$ cat src/rtl/cpu_mem_loader.sv
// cpu_mem_loader: streams instruction words then packed 64-bit data words into
// the CPU external memory ports, then enables the CPU until stopped.
module cpu_mem_loader #(
  parameter logic [63:0] IMEM_BASE = 64'h0,
  parameter logic [63:0] DMEM_BASE = 64'h0,
  parameter int          CNT_W     = 16
) (
  input  logic             clk,
  input  logic             arst_n,
  input  logic             start,
  input  logic             stop,
  input  logic [CNT_W-1:0] imem_count,
  input  logic [CNT_W-1:0] dmem_count,
  input  logic             in_valid,
  input  logic [31:0]      in_data,
  output logic             in_ready,
  output logic [63:0]      addr_ext,
  output logic             wen_ext,
  output logic             ren_ext,
  output logic [31:0]      wdata_ext,
  output logic [63:0]      addr_ext_2,
  output logic             wen_ext_2,
  output logic             ren_ext_2,
  output logic [63:0]      wdata_ext_2,
  output logic             cpu_enable,
  output logic             busy,
  output logic             done
);
  typedef enum logic [2:0] {IDLE, LOAD_I, LOAD_D_LO, LOAD_D_HI, RUN} state_t;
  state_t state, state_nx;
  logic [CNT_W-1:0] icnt, dcnt, i_idx, d_idx;
  logic [31:0] lo;
  logic hs, en_nx;
  assign in_ready  = state == LOAD_I || state == LOAD_D_LO || state == LOAD_D_HI;
  assign hs        = in_valid && in_ready;
  assign ren_ext   = 1'b0;
  assign ren_ext_2 = 1'b0;
  // Enable lags the final write strobe by a cycle so it never overlaps a write.
  assign en_nx = (state == RUN && !stop) ||
                 (state == IDLE && start && ~|imem_count && ~|dmem_count);
  always_ff @(posedge clk or negedge arst_n)
    if (!arst_n) state <= IDLE;
    else state <= state_nx;
  always_comb begin
    state_nx = state;
    case (state)
      IDLE:      if (start) state_nx = |imem_count ? LOAD_I : |dmem_count ? LOAD_D_LO : RUN;
      LOAD_I:    if (hs && i_idx == icnt - CNT_W'(1)) state_nx = |dcnt ? LOAD_D_LO : RUN;
      LOAD_D_LO: if (hs) state_nx = LOAD_D_HI;
      LOAD_D_HI: if (hs) state_nx = d_idx == dcnt - CNT_W'(1) ? RUN : LOAD_D_LO;
      RUN:       if (stop) state_nx = IDLE;
      default:   state_nx = IDLE;
    endcase
  end
  always_ff @(posedge clk or negedge arst_n)
    if (!arst_n) begin
      icnt        <= '0;
      dcnt        <= '0;
      i_idx       <= '0;
      d_idx       <= '0;
      lo          <= '0;
      addr_ext    <= '0;
      wen_ext     <= 1'b0;
      wdata_ext   <= '0;
      addr_ext_2  <= '0;
      wen_ext_2   <= 1'b0;
      wdata_ext_2 <= '0;
      cpu_enable  <= 1'b0;
      busy        <= 1'b0;
      done        <= 1'b0;
    end else begin
      wen_ext    <= state == LOAD_I && hs;
      wen_ext_2  <= state == LOAD_D_HI && hs;
      cpu_enable <= en_nx;
      done       <= en_nx && !cpu_enable;
      busy       <= state_nx != IDLE;
      if (state == IDLE && start) begin
        icnt  <= imem_count;
        dcnt  <= dmem_count;
        i_idx <= '0;
        d_idx <= '0;
      end
      if (state == LOAD_I && hs) begin
        addr_ext  <= IMEM_BASE + (64'(i_idx) << 2);
        wdata_ext <= in_data;
        i_idx     <= i_idx + CNT_W'(1);
      end
      if (state == LOAD_D_LO && hs) lo <= in_data;
      if (state == LOAD_D_HI && hs) begin
        addr_ext_2  <= DMEM_BASE + (64'(d_idx) << 3);
        wdata_ext_2 <= {in_data, lo};
        d_idx       <= d_idx + CNT_W'(1);
      end
    end
endmodule

$ cat config.mk
export PLATFORM = asap7
export DESIGN_NAME = cpu_mem_loader
export DESIGN_NICKNAME = d
export VERILOG_FILES = /design/src/rtl/cpu_mem_loader.sv
export SDC_FILE = /design/constraint.sdc
export NUM_CORES = 1
export LEC_CHECK = 0
export ABC_CLOCK_PERIOD_IN_PS = 440
export BUFFER_PORTS_ARGS = -buffer_cell BUFx2_ASAP7_75t_R
export CAP_MARGIN = 0
export CORE_MARGIN = 1
export CORE_UTILIZATION = 50
export CORNER = TC
export DETAILED_ROUTE_END_ITERATION = 8
export GPL_ROUTABILITY_DRIVEN = 0
export PLACE_DENSITY = 0.75
export SYNTH_ARGS = -nofsm -noshare
export SYNTH_HDL_FRONTEND = slang
export SYNTH_SLANG_ARGS = --single-unit
$ cat constraint.sdc
# times in ps, capacitances in fF
create_clock -name clk -period 440 [get_ports clk]
set_input_delay 66 -clock clk [delete_from_list [all_inputs] [get_ports clk]]
set_output_delay 66 -clock clk [all_outputs]
set_load 5 [all_outputs]
# Word-level counts from Yosys, hierarchy flattened
# Cells that the tools add are included.
# totals
register_bits	232
inputBits	69
output_inout_bits	232
elab_cells	62
# op_classes
add_sub_neg	4
n_eq_ne	6
n_mux	13
reduce_logical	24
# op_table
operator	count
2-to-1 mux 16 bit	3
OR reduction 16 bit	3
adder 16 x 1 -> 16 bit, second input constant	2
equality test 16 bit	2
subtractor 16 x 1 -> 16 bit, second input constant	2
2-to-1 mux 3 bit	9
case mux 3 bit (5 select lines)	1
logical AND 1 bit	10
equality test 3 x 2 -> 1 bit, second input constant	2
logical NOT 1 bit	4
nonzero test 2 bit	2
equality test 3 x 1 -> 1 bit, second input constant	1
equality test 3 bit, second input constant	1
logical NOT 3 bit	1
logical OR 1 bit	3
nonzero test 3 bit	1

# Logic depth before layout (Yosys ltp)
# Gate-level depths: netlist of run 1.
# logic_depth
ltp_word	8
mapped_depth	10
ltp_nobuf	8

# Worst setup path before layout of run 1
# OpenSTA, ideal clock, no wires.
# synth_timing
path_type	register to register
startpoint	register i_idx[2]
endpoint	register i_idx[15]
setup_time_ps	23.7
arrival_time_ps	372.6
t_required_ps	416.3
setup_slack_ps	43.7
path_stages_with_launch	8
path_buffers	0
synth_period_minus_slack_ps	396.3
cell_sequence	DFFASRHQNx1 OR4x1 OR5x1 OR4x1 OR3x1 OR3x1 OA21x2 NOR2x1
# synth_via
elab_chain_cells	2
# synth_lines
element	line	text
from (decl)	31	logic [CNT_W-1:0] icnt, dcnt, i_idx, d_idx;
from (signal assigned)	86	i_idx <= i_idx + CNT_W'(1);
adder 16 x 1 -> 16 bit	86	
2-to-1 mux 16 bit	83	if (state == LOAD_I && hs) begin
# Every way passes these cells.
# A chain may end at the register's enable or synchronous reset.

# Worst setup path in the final report of run 1
# layout_timing
startpoint	register d_idx[3]
endpoint	register d_idx[15]
# layout_via
elab_chain_cells	2
# layout_lines
element	line	text
from (decl)	31	
from (signal assigned)	92	d_idx <= d_idx + CNT_W'(1);
adder 16 x 1 -> 16 bit	92	
2-to-1 mux 16 bit	89	if (state == LOAD_D_HI && hs) begin
# Every way passes these cells.

==> impl_metrics.json, run 1 <==
{
  "seq_power_share_pct": 36.6,
  "via_per_inst": 6.64,
  "yosysUniqueCellTypes": 38,
  "worstSetupStartpointType": "flip-flop",
  "postCtsSetupRepairBufs": 0,
  "slowest_stage": "DFFASRHQNx1",
  "numCtsBuffers": 27,
  "max_freq_mhz": 2510,
  "period_needed_ps": 398,
  "area_growth_pct": 19.7,
  "grt.total_usage_pct": 10.3,
  "coreArea_um2": 341,
  "cp_max_fo": 6,
  "max_slew_margin_pct": 30.3,
  "tightest_slew_ps": 223,
  "max_stage_delay_ps": 74,
  "skew_ps": 7.41,
  "final.setup.worst_slack_ps": 42.4,
  "comb_power_share_pct": 45.7,
  "total_power_mw": 2.60,
  "drive_gt1_share_pct": 27.6,
  "worstSetupPathType": "flip-flop to flip-flop",
  "routed_wl_mm": 3.70,
  "whs_ps": 6.53,
  "drcViolationCount": 0,
  "initial_core_util_pct": 50.8,
  "nNetsFinal": 1787,
  "vias": 12400,
  "die_y_um": 20.6,
  "pin_count": 301,
  "grt_pass1_vias": 11500,
  "p_clk_share_pct": 17.7,
  "synth_seq_cells": 232,
  "path_cells": "OR4x1 > OR5x1 > OR4x1 > OR3x2 > NOR2x2 > AND2x2 > OA211x2 > AOI21x1",
  "synth_area_per_cell_um2": 0.140,
  "fin_util_pct": 60.9,
  "hold_class": "input port to flip-flop",
  "wl_per_cell_um": 1.98,
  "hold_violations": 0,
  "drt_iter0_markers": 319,
  "maxCapViolations": 0,
  "power.net_switching_mw": 1.03,
  "rsz0062_at_grt": "false",
  "irDropWorstVdd_uv": 2720,
  "cp_top_family": "simple AND/OR/NAND/NOR gates",
  "dieArea_um2": 425,
  "grt_first_pass_wirelength_mm": 5.84,
  "syn_inst": 1238,
  "cpMostUsedCell": "OR4x1",
  "grt_start_max_net_pins": 109,
  "grt-ovfl-total": 0,
  "end_kind": "flip-flop",
  "crit_buf_inv": 0,
  "setup_viol": 0,
  "clock_sinks": 232,
  "dp_slack_ps": 47.6,
  "final_max_slew_viol_count": 0,
  "status": "finished, final reports clean",
  "drt-pass1-iter-count": 4,
  "num_rows": 68,
  "htree_levels": 1,
  "final_cell_mix": "280 x BUFx2, 232 x DFFASRHQNx1, 232 x TIEHIx1",
  "finalCritPeriodShare_pct": 90.4,
  "tritoncts": "built",
  "tns_ps": 0,
  "p_int_mw": 1.57,
  "cts_hold_buffers": 61,
  "switching_share_pct": 39.6,
  "place_hpwl_mm": 2.59,
  "final_common_cell": "BUFx2",
  "cts-root-buf": "BUFx4",
  "clock_path_buffers": 3,
  "yosysSeqAreaShare_pct": 50.7,
  "cts_resized": 0,
  "die_w_um": 20.6,
  "syn_area_um2": 173,
  "required_ps": 528,
  "cp.arrival_ps": 485,
  "p_leak_nw": 146,
  "power.density_nw_per_um2": 12500,
  "num_antenna_cells": 0,
  "fill_cells": 1765,
  "numPortBuffers": 202,
  "ant_nets": 0,
  "clk_latency_ps": 99,
  "yosys_warnings": 1,
  "clk_pin_slew_ps": 15
}
## synthesized netlist by cell type (all sizes together)
master | instances | area, um^2
AND2 | 14 | 1.22
AND3 | 95 | 8.31
AND4 | 16 | 1.63
AND5 | 6 | 0.875
AO21 | 165 | 14.4
AO22 | 3 | 0.394
AO221 | 1 | 0.146
AO32 | 4 | 0.467
AOI21 | 15 | 1.75
AOI211 | 2 | 0.350
AOI22 | 1 | 0.146
AOI221 | 1 | 0.204
BUF | 169 | 12.5
DFFASRHQN | 232 | 87.9
INV | 172 | 7.52
NAND2 | 68 | 5.95
NAND3 | 2 | 0.321
NOR2 | 78 | 6.88
NOR3 | 2 | 0.321
OA21 | 76 | 7.76
OA211 | 5 | 0.583
OA33 | 1 | 0.146
OAI21 | 18 | 2.10
OAI22 | 3 | 0.437
OR2 | 3 | 0.262
OR3 | 23 | 2.04
OR4 | 17 | 1.74
OR5 | 5 | 0.583
TIEHI | 1 | 0.0437
TIELO | 1 | 0.0437
XNOR2 | 26 | 4.17
XOR2 | 13 | 2.08
## worst min-delay path, cell delays in order
cell,delay (ps)
BUFx2,16
AND2x2,19
AO21x1,17
## worst paths after layout
kind,from,to,slack (ps),depth (start not counted)
max in group asynchronous,arst_n,addr_ext[16],330,4
min in group asynchronous,arst_n,wdata_ext_2[19],22,4
max,d_idx[3],d_idx[15],42,8
min reg2reg,addr_ext[3],addr_ext[3],58,1
min,dmem_count[8],dcnt[8],7,3
max reg2reg,d_idx[3],d_idx[15],42,8
## routing by layer
layer / vias up / GRT usage [%] / routed length (um)
M1: 4558 / - / -
M2: 6648 / 24.0 / 1280
M3: 955 / 20.7 / 1800
M4: 235 / 2.61 / 435
M5: 0 / 3.23 / 187
M6: 0 / 0 / 0
M7: - / 0 / 0
## sequential cells by signal, indices dropped and copies added, names as in the netlist
name and cells:
wdata_ext 32, wen_ext 1, dcnt 16, wen_ext_2 1, lo 32, icnt 16, d_idx 16, wdata_ext_2 64
busy 1, state 3, done 1, addr_ext 16, i_idx 16, cpu_enable 1, addr_ext_2 16
## layout make-up
cell class,count,area (um^2),area share (%)
Tap cell,136,3.97,1.91
Timing Repair Buffer,292,22.3,10.7
Tie cell,330,14.4,6.95
Clock buffer,43,6.08,2.93
Multi-Input combinational cell,663,65.3,31.5
Inverter,172,7.55,3.64
Sequential cell,232,87.9,42.4
## power by group through the flow
stage / registers, mW / logic [mW] / clock network [mW]
floorplan: 0.924 / 0.979 / 0
global placement: 0.960 / 1.17 / 0
detailed placement: 0.965 / 1.18 / 0
CTS: 0.952 / 1.19 / 0.464
global route: 0.965 / 1.24 / 0.484
finish: 0.952 / 1.19 / 0.460
## through the flow
stage                     area (um^2)  cells
after floorplan                   188   1566
after global placement            197   1758
after detailed placement          197   1758
after CTS                         207   1862
after global routing              208   1868
final                             208   1868
## logic make-up (layout without fill, tap and decap cells)
| family | Yosys count | after routing | synth area share, % |
|---|---|---|---|
| other cells | 2 | 330 | 0.0505 |
| xor+xnor | 39 | 39 | 3.61 |
| simple gates | 329 | 329 | 17.4 |
| buf+inv | 341 | 507 | 11.6 |
| flops | 232 | 232 | 50.7 |
| compound gates | 295 | 295 | 16.7 |
Note: power is estimated with default switching activity, not from simulation.
==> run 2, diff against run 1 <==
- CORE_MARGIN: 1 -> 2
- MAX_ROUTING_LAYER: not set -> M5
- REMOVE_ABC_BUFFERS: not set -> 1
==> impl_metrics.json, run 2 (synthesized netlist as in run 1, its figures left out) <==
{
  "grt_start_max_net_pins": 82,
  "grt_pass1_vias": 11300,
  "area_growth_pct": 22.1,
  "clock_path_buffers": 3,
  "end_kind": "flip-flop",
  "seq_power_share_pct": 35.3,
  "numCtsBuffers": 28,
  "drt-pass1-iter-count": 4,
  "fin_util_pct": 62.3,
  "top_regs": "wdata_ext_2: 64 flops, lo: 32 flops, wdata_ext: 32 flops",
  "period_needed_ps": 406,
  "final_cell_mix": "313 x BUFx2, 232 x DFFASRHQNx1, 232 x TIEHIx1",
  "p_clk_share_pct": 19.9,
  "dp_cells": 1760,
  "ant_nets": 0,
  "vias": 12600,
  "htree_levels": 1,
  "pin_count": 301,
  "multiInputGateArea_um2": 65.3,
  "postCtsSetupRepairBufs": 0,
  "drcViolationCount": 0,
  "setup_viol": 0,
  "drt_iter0_markers": 335,
  "drive_gt1_share_pct": 29.4,
  "wl_m4_um": 464,
  "cp_max_fo": 6,
  "cts-root-buf": "BUFx4",
  "p_leak_nw": 151,
  "wl_per_cell_um": 2.14,
  "tritoncts": "built",
  "num_rows": 68,
  "fin_area_um2": 212,
  "cp.arrival_ps": 487,
  "finalCritPeriodShare_pct": 92.3,
  "coreArea_um2": 340,
  "status": "finished, final reports clean",
  "clk_latency_ps": 101,
  "skew_ps": 8.60,
  "wl_m2_mm": 1.48,
  "p_int_mw": 1.65,
  "comb_power_share_pct": 44.8,
  "wl_m3_mm": 1.94,
  "rsz0062_at_grt": "false",
  "grt.total_usage_pct": 12.1,
  "regMostFlops": "wdata_ext_2",
  "required_ps": 521,
  "power.net_switching_mw": 1.05,
  "worstSetupPathType": "flip-flop to flip-flop",
  "max_slew_margin_pct": 43.7,
  "fin_cells": 1911,
  "switching_share_pct": 38.8,
  "power.density_nw_per_um2": 12700,
  "num_antenna_cells": 0,
  "clk_pin_slew_ps": 16,
  "irDropWorstVdd_uv": 3020,
  "clock_sinks": 232,
  "grt_first_pass_wirelength_mm": 6.22,
  "maxCapViolations": 0,
  "place_area_um2": 197,
  "final_max_slew_viol_count": 0,
  "hold_violations": 0,
  "largest_register_ffs": 64,
  "nNetsFinal": 1828,
  "max_freq_mhz": 2460,
  "hold_class": "input port to async pin",
  "place_hpwl_mm": 2.94,
  "initial_core_util_pct": 51.0,
  "die_w_um": 22.6,
  "worstSetupStartpointType": "flip-flop",
  "die_y_um": 22.6,
  "final_common_cell": "BUFx2",
  "regArea_um2": 87.9,
  "fill_cells": 1779,
  "via_per_inst": 6.61,
  "tightest_slew_ps": 180,
  "dieArea_um2": 512,
  "numPortBuffers": 202,
  "routed_wl_mm": 4.09,
  "grt-ovfl-total": 0
}
## run 2: cell types whose count changed in the layout (fill, tap and decap cells not counted), sizes merged
cell,change
BUF,+43
## run 2: power groups by stage
stage | logic, mW | registers, mW | clock network [mW]
3_3_place_gp | 1.18 | 0.958 | 0
4_1_cts | 1.21 | 0.951 | 0.542
3_5_place_dp | 1.19 | 0.963 | 0
5_1_grt | 1.26 | 0.962 | 0.563
2_1_floorplan | 0.901 | 0.956 | 0
6_report | 1.21 | 0.950 | 0.535
## run 2: metal layers
| layer | vias up | track usage, % | part of all wire, % |
|---|---|---|---|
| M1 | 4642 | - | - |
| M2 | 6889 | 21.4 | 36 |
| M4 | 218 | 2.78 | 11 |
| M6 | 0 | - | 0 |
| M3 | 887 | 18.7 | 48 |
| M7 | - | - | 0 |
| M5 | 0 | 2.43 | 5.0 |
## run 2: final cells by class
class | instances | share of cell area [%]
flip-flops and latches | 232 | 41.5
multi-input cells | 663 | 30.8
repair buffers | 332 | 11.9
tie cells | 330 | 6.82
inverters | 172 | 3.57
clock buffers | 46 | 3.51
well taps | 136 | 1.87
## run 2: worst max-delay path, stage by stage (launching register included)
cell and delay, ps:
DFFASRHQNx1 76, OR4x1 61, OR5x1 72, OR4x1 60, OR3x1 43, OR3x1 37, OA21x2 28, NOR2x1 11
## run 2: repair_timing
action	in CTS	in global routing
resized for setup	0	0
hold endpoints to repair	195	12
hold buffers	93	12
## run 2: per-stage QoR
| step | power (mW) | worst slack (ps) | TNS (ps) | hold WS (ps) |
|---|---|---|---|---|
| floorplan | 1.86 | -458 | -29586 | 44.8 |
| global placement | 2.14 | 41.2 | 0 | 58.4 |
| detailed placement | 2.15 | 34.9 | 0 | 58.6 |
| CTS | 2.70 | 36.5 | 0 | 0.777 |
| global route | 2.79 | 24.5 | 0 | 0.167 |
| finish | 2.69 | 33.7 | 0 | 4.03 |
## run 2: final timing paths
check,startpoint,end,slack (ps),depth (start not counted)
hold / removal,arst_n,wdata_ext_2[39],4,3
setup / recovery,i_idx[1],i_idx[15],34,7
setup reg to reg,i_idx[1],i_idx[15],34,7
hold reg to reg,addr_ext[11],addr_ext[11],58,1
min in group clk,in_data[23],lo[23],7,3
max in group asynchronous,arst_n,wdata_ext_2[11],321,4
